**src/rtl/speaker_sample_buffer.sv**
```systemverilog
// ---------------------------------------------------------------------------
// speaker_sample_buffer
//
// Elastic sample buffer between the E100 speaker I/O port and the audio DAC
// path. Everything runs on `clock`. The CPU writes samples over a four-phase
// command/response handshake and they are queued in a FIFO. One sample is
// released per rising edge of the asynchronous 8.1 kHz `clock_8_1k`, which is
// synchronized and edge-detected here.
//
// Optional feature macro: SPEAKER_UNDERFLOW_COUNT_EN
//   When defined, adds a saturating 16-bit `underflow_count` output. A write of
//   16'h8000 into an empty FIFO clears it, and that sample is still queued.
//
// Ports:
//   clock            in   main E100 clock, rising edge
//   reset            in   asynchronous active-high reset
//   clock_8_1k       in   8.1 kHz sample clock (asynchronous)
//   speaker_command  in   CPU write request (level)
//   speaker_data     in   sample to queue, stable while command is high
//   speaker_response out  write acknowledge (level)
//   sample_out       out  current DAC sample (registered)
//   sample_strobe    out  one-cycle pulse when sample_out updates
//   underflow        out  one-cycle pulse when a tick finds the FIFO empty
//   level            out  FIFO occupancy, 0..2^DEPTH_LOG2
//   underflow_count  out  (macro only) saturating underflow counter
// ---------------------------------------------------------------------------
module speaker_sample_buffer #(
  parameter int DEPTH_LOG2 = 4,
  parameter int WIDTH      = 16
) (
  input  logic                  clock,
  input  logic                  reset,
  input  logic                  clock_8_1k,
  input  logic                  speaker_command,
  input  logic [WIDTH-1:0]      speaker_data,
  output logic                  speaker_response,
  output logic [WIDTH-1:0]      sample_out,
  output logic                  sample_strobe,
  output logic                  underflow,
  output logic [DEPTH_LOG2:0]   level
`ifdef SPEAKER_UNDERFLOW_COUNT_EN
  ,
  output logic [15:0]           underflow_count
`endif
);

  localparam logic [DEPTH_LOG2:0]   FULL_LEVEL = (DEPTH_LOG2+1)'(1) << DEPTH_LOG2;
  localparam logic [DEPTH_LOG2:0]   ZERO_LEVEL = (DEPTH_LOG2+1)'(0);
  localparam logic [DEPTH_LOG2:0]   ONE_LEVEL  = (DEPTH_LOG2+1)'(1);
  localparam logic [DEPTH_LOG2-1:0] ONE_PTR    = DEPTH_LOG2'(1);

  typedef enum logic [0:0] {
    IDLE  = 1'b0,
    ACKED = 1'b1
  } wr_state_t;

  wr_state_t             state_r;
  logic                  s1_r, s2_r, s3_r;
  logic [DEPTH_LOG2-1:0] wptr_r, rptr_r;
  logic [WIDTH-1:0]      mem_r [0:(1<<DEPTH_LOG2)-1];
  logic                  tick_s, push_s, pop_s, empty_tick_s;

  // Decode tick, push and pop from registered state at the start of the cycle.
  always_comb begin
    tick_s       = s2_r & ~s3_r;
    push_s       = (state_r == IDLE) && speaker_command && (level < FULL_LEVEL);
    pop_s        = tick_s && (level != ZERO_LEVEL);
    empty_tick_s = tick_s && (level == ZERO_LEVEL);
  end

  // Sample-clock synchronizer; resets high so a level already high at reset
  // release is not mistaken for a rising edge.
  always_ff @(posedge clock or posedge reset) begin
    if (reset) begin
      s1_r <= 1'b1;
      s2_r <= 1'b1;
      s3_r <= 1'b1;
    end else begin
      s1_r <= clock_8_1k;
      s2_r <= s1_r;
      s3_r <= s2_r;
    end
  end

  // Write handshake FSM with registered acknowledge: one push per command.
  always_ff @(posedge clock or posedge reset) begin
    if (reset) begin
      state_r          <= IDLE;
      speaker_response <= 1'b0;
    end else begin
      case (state_r)
        IDLE: begin
          if (push_s) begin
            speaker_response <= 1'b1;
            state_r          <= ACKED;
          end else begin
            speaker_response <= 1'b0;
          end
        end
        ACKED: begin
          if (!speaker_command) begin
            speaker_response <= 1'b0;
            state_r          <= IDLE;
          end else begin
            speaker_response <= 1'b1;
          end
        end
        default: begin
          speaker_response <= 1'b0;
          state_r          <= IDLE;
        end
      endcase
    end
  end

  // FIFO storage; contents are only meaningful below `level`, so no reset.
  always_ff @(posedge clock) begin
    if (push_s) begin
      mem_r[wptr_r] <= speaker_data;
    end
  end

  // Pointers, occupancy counter and DAC-side outputs.
  always_ff @(posedge clock or posedge reset) begin
    if (reset) begin
      wptr_r        <= '0;
      rptr_r        <= '0;
      level         <= ZERO_LEVEL;
      sample_out    <= '0;
      sample_strobe <= 1'b0;
      underflow     <= 1'b0;
    end else begin
      if (push_s) begin
        wptr_r <= wptr_r + ONE_PTR;
      end
      if (pop_s) begin
        rptr_r     <= rptr_r + ONE_PTR;
        sample_out <= mem_r[rptr_r];
      end
      sample_strobe <= pop_s;
      underflow     <= empty_tick_s;
      // Simultaneous push and pop leave the occupancy unchanged.
      case ({push_s, pop_s})
        2'b10:   level <= level + ONE_LEVEL;
        2'b01:   level <= level - ONE_LEVEL;
        default: level <= level;
      endcase
    end
  end

`ifdef SPEAKER_UNDERFLOW_COUNT_EN
  // Saturating underflow counter; a 16'h8000 write into an empty FIFO clears
  // it and takes priority over a coincident increment.
  always_ff @(posedge clock or posedge reset) begin
    if (reset) begin
      underflow_count <= 16'h0000;
    end else if (push_s && (speaker_data == WIDTH'(16'h8000)) && (level == ZERO_LEVEL)) begin
      underflow_count <= 16'h0000;
    end else if (empty_tick_s && (underflow_count != 16'hFFFF)) begin
      underflow_count <= underflow_count + 16'h0001;
    end else begin
      underflow_count <= underflow_count;
    end
  end
`endif

endmodule
```
**config.mk**
```make
export PLATFORM = asap7
export DESIGN_NAME = speaker_sample_buffer
export DESIGN_NICKNAME = d
export VERILOG_FILES = /design/src/rtl/speaker_sample_buffer.sv
export SDC_FILE = /design/constraint.sdc
export NUM_CORES = 1
export LEC_CHECK = 0
export CAP_MARGIN = 5
export CORE_ASPECT_RATIO = 1.75
export CORE_MARGIN = 1
export CORE_UTILIZATION = 35
export CORNER = TC
export CTS_BUF_LIST = BUFx16f_ASAP7_75t_R
export DETAILED_ROUTE_END_ITERATION = 8
export DONT_BUFFER_PORTS = 1
export PLACE_DENSITY_LB_ADDON = 0.1
export SYNTH_ARGS = -nofsm -noshare
export SYNTH_HDL_FRONTEND = slang
export SYNTH_SLANG_ARGS = --single-unit
```
**constraint.sdc**
```tcl
# times in ps, capacitances in fF
create_clock -name clock -period 640 [get_ports clock]
set_input_delay 160 -clock clock [delete_from_list [all_inputs] [get_ports clock]]
set_output_delay 160 -clock clock [all_outputs]
set_load 5 [all_outputs]
```
Word level (Yosys, flattened, before mapping):

Memory sizes are Yosys's and may differ from the RTL's. A register that Yosys moved wholly into a read port is not among the register bits.
Cells that the tools add are included.

* memories kept: 1
* RAM bits: 256
* output and inout bits: 24
* register bits after elaboration: 19
* logic and storage cells: 32
* input bits: 20

* order comparisons: 1
* $add $sub $neg: 4
* eq/ne operators: 2
* reduce and logical (&&, ||, !) cells: 7
* bitwise gates (word level): 3
* mux-type cells: 5

Memory list
* mem_r: words 16, bits a word 16, read ports 1, clocked after memory_dff 1, write ports 1, RTL line 60 `logic [WIDTH-1:0] mem_r [0:(1<<DEPTH_LOG2)-1];`

Operator list (count)
* case mux 5 bit (2 select lines): 1
* adder 4 x 1 -> 4 bit, second input constant: 2
* adder 5 x 1 -> 5 bit, second input constant: 1
* zero test 5 bit: 1
* < comparator 5 bit, second input constant: 1
* nonzero test 5 bit: 1
* subtractor 5 x 1 -> 5 bit, second input constant: 1
* logical AND 1 bit: 4
* two-way mux 1 bit: 3
* equality test 2 x 1 -> 1 bit, second input constant: 1
* equality test 2 bit, second input constant: 1
* NOT 1 bit: 2
* case mux 1 bit (2 select lines): 1
* nonzero test 2 bit: 1
* AND 1 bit: 1

Longest topological paths before layout:

Gate-level depths: netlist (run 1).

* depth in word-level cells: 5
* depth in mapped cells: 13
* gate-level depth less buffers: 10

Least setup slack after synthesis (run 1):

Ideal clock, no wire load.

* kind: reg2reg
* start point: reg level[4]
* end point: reg level[3]
* clock period less this slack: 407.9 ps
* data required time: 621.0 ps
* arrival: 388.9 ps
* setup slack: 232.1 ps
* buffers on the path: 3
* setup time: 19.0 ps
* stages on the path, launching flop included: 14
* cell sequence: DFFASRHQNx1 BUFx6f AND5x1 OR3x1 INVx2 BUFx6f BUFx3 AND2x2 FAx1 INVx1 FAx1 OR3x1 OA21x2 XNOR2x2

* cells in the longest elaborated chain, start to end: 4
* elaborated cells between the ends (all ways): 8
* classes of those cells: order compare (1); eq/ne (2); mux (1); reduce/logical (4)

RTL lines
* from (decl): RTL line 40 `output logic [DEPTH_LOG2:0] level`
* from (signal assigned): RTL line 144 `2'b10: level <= level + ONE_LEVEL;`
* from (signal assigned): RTL line 145 `2'b01: level <= level - ONE_LEVEL;`
* from (signal assigned): RTL line 146 `default: level <= level;`
* nonzero test 5 bit (*): RTL line 67 `pop_s = tick_s && (level != ZERO_LEVEL);`
* logical AND 1 bit (*): RTL line 67
* named net pop_s: RTL line 61 `logic tick_s, push_s, pop_s, empty_tick_s;`
* equality test 2 x 1 -> 1 bit or equality test 2 bit (tied branches): RTL line 143 `case ({push_s, pop_s})`
* case mux 5 bit (2 select lines) or nonzero test 2 bit (tied branches)

Mark *: on every way through the listed nets, which the timed path passes. The rest lies on a longest branch.
A chain may end at the register's enable or synchronous reset.

Worst setup path after layout (run 1):

* start point: reg level[4]
* end point: reg level[3]

* cells in the longest elaborated chain, start to end: 4
* elaborated cells between the ends (all ways): 8
* classes of those cells: order compare (1); eq/ne (2); mux (1); reduce/logical (4)

RTL lines (RTL line)
* < comparator 5 bit or nonzero test 5 bit (tied branches): 66, 67
* logical AND 1 bit (on tied branches): 66, 67
* equality test 2 x 1 -> 1 bit or equality test 2 bit (tied branches): 143
* case mux 5 bit (2 select lines) or nonzero test 2 bit (tied branches)

Several ways; a longest one is shown, not always the timed one.

==> impl_metrics.py, run 1 <==
metrics = {
    "synthesis": {
        "yosysWarnings": 1,
        "syn_area_um2": 192,
        "synth_seq_cells": 291,
        "async_flop_share_pct": 12.0,
        "synth-main-ff-cell": "DFFHQNx1",
        "synth_area_per_cell_um2": 0.134,
        "synth.yosys.seq_area_share_pct": 45.8,
        "yosysUniqueCellTypes": 38,
        "synth_cells": 1427,
    },
    "route": {
        "dr.pass1.iters": 4,
        "vias_per_cell": 7.51,
        "m3_length_um": 2520,
        "dr.first_iter.drc_count": 247,
        "drc_errors": 0,
        "wl_m2_um": 1880,
        "ant_nets": 0,
        "vias": 12200,
        "routed_wirelength_um": 4710,
        "wl_m4_um": 216,
        "post_drt_wl_per_cell_um": 2.91,
    },
    "floorplan": {
        "initial_core_util_pct": 35.3,
        "die_x_um": 19.7,
        "ios": 44,
        "fp.dieArea_um2": 650,
        "chipHeight_um": 33.0,
        "fp.coreArea_um2": 544,
        "rows": 114,
    },
    "timing": {
        "slew_violations": 0,
        "fin_crit_sh_pct": 68.2,
        "rsz0062_at_grt": "no",
        "setup_ws_ps": 204,
        "setup_viol": 0,
        "max_freq_ghz": 2.29,
        "finalSetupTns_ps": 0,
        "max_slew_margin_pct": 34.9,
        "hold_viol": 0,
        "fin_crit_ps": 436,
        "clock_skew_ps": 7.46,
        "worst_pin_slew_ps": 208,
    },
    "cts": {
        "ctsResizeCount": 0,
        "htreeDepth": 1,
        "clock_latency_ps": 72,
        "tritoncts": "built",
        "ctsHoldBuffers": 0,
        "clockRootBuffer": "BUFx16f",
        "cts_setup_buffers": 0,
        "clock-sinks": 291,
        "ctsLongestPathBuffers": 3,
        "numCtsBuffers": 17,
        "clk_transition_reported_paths_ps": 17,
    },
    "flow_run": {
        "maxCapViolCount": 0,
    },
    "worst_setup_path": {
        "rr_startpoint": "level[4]",
        "cp.arrival_ps": 500,
        "critPathKind": "reg -> reg",
        "cp-startpoint": "level[4]",
        "crit_fanout": 20,
        "end_kind": "register",
        "crit_required_ps": 704,
        "critPathLaunchType": "register",
    },
    "global_route": {
        "grt_overflow": 0,
        "first_global_vias": 10800,
        "grt_use_total_pct": 8.68,
        "grt_pass1_wl_um": 6830,
        "grt_max_degree": 88,
    },
    "power_and_ir_drop": {
        "vdd_drop_max_uv": 2780,
        "leakage_nw": 179,
        "power.density_nw_per_um2": 9710,
    },
    "cells_and_area": {
        "drive_gt1_share_pct": 22.6,
        "multi_input_area_um2": 91.0,
        "fin_nets": 1403,
        "final_design_area_no_fill_um2": 199,
        "area_growth_syn_to_layout_pct": 3.49,
        "antennaDiodeCount": 0,
        "seq_area_um2": 87.9,
        "fillCellCount": 2587,
    },
    "placed_design": {
        "place.port_buffers": 0,
        "hpwl_um": 2880,
        "post_dp_cell_area_um2": 192,
        "place_ws_ps": 206,
        "place.gp.congestion": 0.553,
    },
    "outcome": {
        "status": "finished, final reports clean",
    },
    "hold_path": {
        "hold_class": "reg -> reg",
        "worstHoldStart": "s1_r",
    },
}
==> cell type report <==
type                    count  area share, %
clock buffers              17           2.75
clock inverters            12          0.521
inverters                  70           1.57
multi-input cells         946           45.8
flip-flops and latches    291           44.3
well taps                 228           3.35
tie cells                  35          0.771
repair buffers             20          0.969
==> cell families (layout without fill, tap and decap cells) <==
family | Yosys count | count (layout) | share of synthesized area [%]
other | 1 | 35 | 0.0228
buffers and inverters | 189 | 119 | 6.76
adders and majority gates | 2 | 2 | 0.213
DFF | 291 | 291 | 45.8
and+or+nand+nor | 462 | 462 | 21.7
xor gates and xnor gates | 8 | 8 | 0.676
AOI/OAI and AO/OA | 474 | 474 | 24.8
==> per-layer routing <==
| layer | vias to the layer above | GRT usage, % | part of all wire, % |
|---|---|---|---|
| M4 | 43 | 1.14 | 4.6 |
| M3 | 392 | 19.9 | 54 |
| M1 | 4648 | - | - |
| M5 | 0 | 1.51 | 2.0 |
| M6 | 0 | 0 | 0 |
| M2 | 7078 | 19.0 | 40 |
| M7 | - | 0 | 0 |
==> state kept, by name, summed over array words and instances, names as in the netlist, 4 cells and up <==
name,flops
sample_out,16
mem_r,256
level,5
rptr_r,4
wptr_r,4
==> Yosys cell counts, types with 16 or more instances <==
cell         number  area, um2
AND2x2           95       8.31
AND3x1           31       2.71
AO21x1          266       23.3
AO221x1          32       4.67
BUFx2            83       6.05
BUFx3            23       2.01
DFFASRHQNx1      35       13.3
DFFHQNx1        256       74.6
INVx1            67       2.93
NAND2x1         125       10.9
NOR2x1          163       14.3
OA211x2          42       4.90
OA21x2           92       9.39
OAI22x1          16       2.33
OR3x1            20       1.75
==> metrics by stage <==
step / util [%] / hold WS, ps / std cells / total power [mW]
floorplan: - / 46.6 / 1461 / 1.48
global placement: 35.3 / 48.3 / 1590 / 1.56
detailed placement: 35.3 / 48.8 / 1590 / 1.57
CTS: 36.5 / 48.4 / 1619 / 1.95
global route: 36.5 / 49.8 / 1619 / 1.99
finish: 36.5 / 47.8 / 1619 / 1.93
==> worst max-delay path, stage by stage, from the launching register on <==
cell and delay [ps]:
DFFASRHQNx1 100, AND5x1 56, OR3x1 20, BUFx3 39, INVx2 15, AND2x2 29, FAx1 33, INVx1 22
FAx1 33, OR3x1 23, OA21x2 22, XNOR2x2 34
==> power by group <==
part           total (mW)  internal, mW  switching (mW)
clock network       0.389         0.191           0.198
logic               0.653         0.305           0.348
registers           0.888         0.765           0.123
==> layout by cell type, fill, tap and decap left out, types with 31 or more instances in the layout <==
cell / n
AND2x2: 95
INVx1: 69
DFFASRHQNx1: 35
AO221x1: 32
OA21x2: 92
NAND2x1: 125
NOR2x1: 163
TIEHIx1: 35
OA211x2: 42
DFFHQNx1: 256
AO21x1: 266
AND3x1: 31
==> worst paths after layout <==
| check | to | slack (ps) | cells after the start |
|---|---|---|---|
| max | level[3] | 204 | 11 |
| min | s2_r | 48 | 1 |
| max reg2reg | level[3] | 204 | 11 |
| min reg2reg | s2_r | 48 | 1 |
| max in group asynchronous | rptr_r[2] | 423 | 2 |
| min in group asynchronous | sample_out[13] | 104 | 1 |
Power figures use the tool's default switching activity.
==> inputs of run 2 (changes only) <==
==> constraint.sdc (replaced) <==
# times in ps, capacitances in fF
create_clock -name clock -period 390 [get_ports clock]
set_input_delay 97.5 -clock clock [delete_from_list [all_inputs] [get_ports clock]]
set_output_delay 97.5 -clock clock [all_outputs]
set_load 5 [all_outputs]
==> run 2 against run 1 <==
Non-clock buffer count rose by 17; routed wire length barely moved; critical endpoint unchanged; total power rose by 66%; worst setup slack got worse by 170 ps; register-to-register slack got worse by 170 ps; highest routed layer unchanged; clock-buffer cell count rose by 1; die area did not move; combinational power rose by 72%.
==> impl_metrics.py, run 2 (synthesis results as in run 1) <==
metrics = {
    "outcome": {
        "status": "finished, final reports clean",
    },
    "hold_path": {
        "hold_path_depth": 0,
        "worstHoldStart": "clock_8_1k",
        "hold_class": "in -> reg",
        "min_to": "s1_r",
    },
    "global_route": {
        "grt_overflow": 0,
        "first_global_vias": 11000,
        "grt_use_total_pct": 8.72,
        "grt_max_degree": 89,
        "grt_pass1_wl_um": 6840,
    },
    "worst_setup_path": {
        "cp-startpoint": "level[2]",
        "r2r_slack_ps": 35,
        "end_kind": "register",
        "crit_fanout": 4,
        "r2r-end": "level[3]",
        "critPathKind": "reg -> reg",
        "rr_startpoint": "level[2]",
        "rr_worst_depth": 10,
        "cp.arrival_ps": 411,
        "critPathLaunchType": "register",
        "crit_required_ps": 446,
    },
    "cts": {
        "clock-sinks": 291,
        "cts_setup_buffers": 0,
        "numCtsBuffers": 16,
        "clockRootBuffer": "BUFx16f",
        "tritoncts": "built",
        "clk_transition_reported_paths_ps": 19,
        "ctsResizeCount": 0,
        "clock_latency_ps": 72,
        "ctsHoldBuffers": 0,
        "ctsLongestPathBuffers": 3,
        "htreeDepth": 1,
    },
    "power_and_ir_drop": {
        "power.density_nw_per_um2": 15900,
        "p_total_mw": 3.20,
        "leakage_nw": 183,
        "vdd_drop_max_uv": 4140,
    },
    "placed_design": {
        "place.gp.congestion": 0.550,
        "place_ws_ps": 37.4,
        "place.port_buffers": 0,
        "post_dp_cell_area_um2": 194,
        "hpwl_um": 2900,
    },
    "floorplan": {
        "initial_core_util_pct": 35.3,
        "ios": 44,
        "rows": 114,
        "chipHeight_um": 33.0,
        "fp.coreArea_um2": 544,
        "fp.dieArea_um2": 650,
        "die_x_um": 19.7,
    },
    "timing": {
        "worst_pin_slew_ps": 169,
        "rsz0062_at_grt": "no",
        "max_slew_margin_pct": 47.2,
        "slew_violations": 0,
        "hold_viol": 0,
        "clock_skew_ps": 7.66,
        "hold_ws_ps": 10.5,
        "setup_ws_ps": 34.8,
        "setup_viol": 0,
        "fin_crit_ps": 355,
        "max_freq_ghz": 2.82,
        "fin_crit_sh_pct": 91.1,
    },
    "cells_and_area": {
        "fillCellCount": 2576,
        "area_growth_syn_to_layout_pct": 4.66,
        "postLayoutCoreUtil_pct": 37.0,
        "antennaDiodeCount": 0,
        "regMostFlops": "mem_r",
        "most-common-layout-cells": "AO21x1 (266), DFFHQNx1 (256), NOR2x1 (163)",
        "final_design_area_no_fill_um2": 201,
        "drive_gt1_share_pct": 23.5,
        "largest_register_ffs": 256,
        "largest_registers": "mem_r (256), sample_out (16), level (5)",
        "fin_nets": 1419,
        "final_common_cell": "AO21x1",
    },
    "route": {
        "post_drt_wl_per_cell_um": 2.88,
        "vias_per_cell": 7.48,
        "routed_wirelength_um": 4710,
        "vias": 12200,
        "dr.first_iter.drc_count": 279,
        "dr.pass1.iters": 4,
        "ant_nets": 0,
        "drc_errors": 0,
    },
    "flow_run": {
        "maxCapViolCount": 0,
    },
}
==> run 2: cell type report <==
type	count	area [um2]	share of cell area, %
clock buffer	18	5.77	2.87
clock inverter	10	0.846	0.421
inverter	70	3.12	1.55
multi-input combinational	946	91.0	45.3
sequential	291	87.9	43.8
tap	228	6.65	3.31
tie	35	1.53	0.762
timing repair buffer	37	3.99	1.99
==> run 2: report_power, final <==
| group | total [mW] | leakage (nW) | internal [mW] | switching (mW) |
|---|---|---|---|---|
| clock network | 0.647 | 9.79 | 0.327 | 0.320 |
| registers | 1.43 | 61.2 | 1.25 | 0.174 |
| logic | 1.12 | 112 | 0.521 | 0.602 |
| total | 3.20 | 183 | 2.10 | 1.10 |
==> run 2: routing by layer <==
layer  vias up  routed length (um)  GRT usage [%]
M1        4680                   -              -
M2        7142                1850           18.7
M3         375                2580           20.5
M4          40                 216           1.24
M5           0                  64           1.23
M6           0                   0              0
M7           -                   0              0
==> run 2: stage by stage <==
stage / std cells / TNS, ps
after floorplan: 1461 / -6.82
after global placement: 1607 / 0
after detailed placement: 1607 / 0
after CTS: 1635 / 0
after global routing: 1635 / 0
final: 1635 / 0
==> run 2: worst max-delay path: stages (launching register included) <==
cell and delay [ps]:
DFFASRHQNx1 72, AND5x1 37, OR3x1 34, INVx2 12, AND2x4 21, FAx1 24, INVx1 26, FAx1 30
OR3x1 36, OA21x2 19, XNOR2x2 28
==> run 2: how the worst max path moves through the flow <==
stage          depth (start not counted)  slack [ps]  endpoint
2_1_floorplan                         13          -7  level[3]
3_3_place_gp                          10          38  level[3]
3_5_place_dp                          10          37  level[3]
4_1_cts                               10          35  level[3]
5_1_grt                               10          18  level[3]
6_report                              10          35  level[3]
==> inputs of run 3 (changes only) <==
==> constraint.sdc (replaced) <==
# times in ps, capacitances in fF
create_clock -name clock -period 390 [get_ports clock]
set_input_delay 58.5 -clock clock [delete_from_list [all_inputs] [get_ports clock]]
set_output_delay 58.5 -clock clock [all_outputs]
set_load 5 [all_outputs]
==> run 3 against run 2 <==
Sequential power about the same; sequential cell count unchanged; routed wire length rose by 2.9%; via count decreased by 0.30%; critical path depth stayed put; register-to-register slack is essentially flat; utilization up 0.50 points; sequential share of layout area fell by 0.58 points; maximum frequency about the same; critical path type unchanged.
==> impl_metrics.py, run 3 (synthesis results as in run 1) <==
metrics = {
    "outcome": {
        "status": "finished, final reports clean",
    },
    "worst_setup_path": {
        "cp.arrival_ps": 411,
        "critPathLaunchType": "register",
        "r2r_slack_ps": 35,
        "end_kind": "register",
        "crit_fanout": 4,
        "critPathKind": "reg -> reg",
        "rr_worst_depth": 10,
        "crit_required_ps": 445,
    },
    "route": {
        "routed_wirelength_um": 4850,
        "m3_length_um": 2680,
        "dr.first_iter.drc_count": 205,
        "ant_nets": 0,
        "post_drt_wl_per_cell_um": 2.90,
        "drc_errors": 0,
        "wl_m2_um": 1920,
        "dr.pass1.iters": 4,
        "wl_m4_um": 176,
        "vias": 12200,
        "vias_per_cell": 7.31,
    },
    "cts": {
        "htreeDepth": 1,
        "cts_setup_buffers": 0,
        "clk_transition_reported_paths_ps": 18,
        "ctsLongestPathBuffers": 3,
        "tritoncts": "built",
        "numCtsBuffers": 17,
        "clock_latency_ps": 74,
        "clockRootBuffer": "BUFx16f",
        "clock-sinks": 291,
    },
    "cells_and_area": {
        "largest_register_ffs": 256,
        "area_growth_syn_to_layout_pct": 6.07,
        "drive_gt1_share_pct": 25.0,
        "antennaDiodeCount": 0,
        "most-common-layout-cells": "AO21x1 (266), DFFHQNx1 (256), NOR2x1 (163)",
        "final_common_cell": "AO21x1",
        "finalNonFillerCells": 1669,
        "largest_registers": "mem_r (256), sample_out (16), level (5)",
        "regMostFlops": "mem_r",
        "fin_nets": 1452,
    },
    "placed_design": {
        "place_ws_ps": 36.6,
        "place.gp.congestion": 0.551,
        "hpwl_um": 2980,
        "place.port_buffers": 0,
        "dpl.cell_count": 1608,
    },
    "timing": {
        "rsz0062_at_grt": "no",
        "slew_violations": 0,
        "worst_pin_slew_ps": 234,
        "setup_viol": 0,
        "hold_viol": 0,
        "clock_skew_ps": 7.52,
        "max_slew_margin_pct": 26.8,
        "fin_crit_sh_pct": 91.1,
        "max_freq_ghz": 2.81,
        "setup_ws_ps": 34.6,
        "finalSetupTns_ps": 0,
        "fin_crit_ps": 355,
    },
    "global_route": {
        "grt_pass1_wl_um": 6960,
        "first_global_vias": 10900,
        "grt_overflow": 0,
        "grt_use_total_pct": 8.90,
        "grt_max_degree": 72,
    },
    "floorplan": {
        "ios": 44,
        "die_x_um": 19.7,
        "initial_core_util_pct": 35.3,
        "rows": 114,
        "chipHeight_um": 33.0,
        "fp.coreArea_um2": 544,
        "fp.dieArea_um2": 650,
    },
    "hold_path": {
        "hold_class": "in -> reg",
        "hold_path_depth": 2,
    },
    "power_and_ir_drop": {
        "internal_power_mw": 2.12,
        "p_sw_share_pct": 34.6,
        "p_total_mw": 3.24,
        "seq_power_share_pct": 44.3,
        "p_sw_mw": 1.12,
        "leakage_nw": 186,
        "p_clk_share_pct": 20.4,
        "power_frac_comb_pct": 35.3,
        "vdd_drop_max_uv": 4290,
        "power.density_nw_per_um2": 15900,
    },
    "flow_run": {
        "maxCapViolCount": 0,
    },
}
[run 3: cell types whose count changed in the layout (fill, tap and decap cells not counted), sizes merged]
cell	before	now
INV	79	81
BUF	55	87
[run 3: final cells by class]
| type | instances | area (um2) |
|---|---|---|
| Timing Repair Buffer | 69 | 6.46 |
| Inverter | 70 | 3.12 |
| Sequential cell | 291 | 87.9 |
| Clock buffer | 18 | 5.77 |
| Fill cell | 2634 | 340 |
| Clock inverter | 12 | 1.08 |
| Tie cell | 35 | 1.53 |
| Multi-Input combinational cell | 946 | 91.0 |
| Tap cell | 228 | 6.65 |
[run 3: worst max-delay path: stages (launching register included)]
cell and delay (ps):
DFFASRHQNx1 71, AND5x1 37, OR3x1 34, INVx2 12, AND2x4 21, FAx1 24
INVx1 26, FAx1 30, OR3x1 36, OA21x2 19, XNOR2x2 28
[run 3: worst paths after layout]
kind	from	to
max in group asynchronous	reset	sample_out[14]
min in group asynchronous	reset	level[1]
min	speaker_command	wptr_r[1]
max	level[2]	level[3]
min reg2reg	s1_r	s2_r
max reg2reg	level[2]	level[3]
[run 3: power groups by stage]
stage               Sequential (mW)  Combinational, mW  Clock [mW]
detailed placement             1.47               1.13           0
CTS                            1.44               1.16       0.673
global route                   1.45               1.20       0.695
global placement               1.47               1.13           0
finish                         1.44               1.14       0.662
floorplan                      1.42               1.01           0
[run 3: through the flow]
step                      cell area [um2]  hold slack [ps]  utilization, %
final                                 204             14.4            37.5
after global routing                  204             11.4            37.5
after CTS                             204             7.93            37.5
after detailed placement              194             48.3            35.8
after global placement                194             48.2            35.8
after floorplan                       194             46.6               -
[run 3: metal layers]
metal  up-vias  global-route usage [%]  share of wire [%]
M7           -                       0                  0
M6           0                       0                  0
M5           0                    1.35                1.5
M4          43                   0.887                3.6
M3         375                    21.0                 55
M2        7035                    19.2                 40
M1        4747                       -                  -
[run 3: timing repair]
item                                   4_1_cts  5_1_grt
gates resized for setup                      0        0
endpoints found under the hold margin      237        0
hold buffers                                31        0
setup endpoints to repair                    0        0
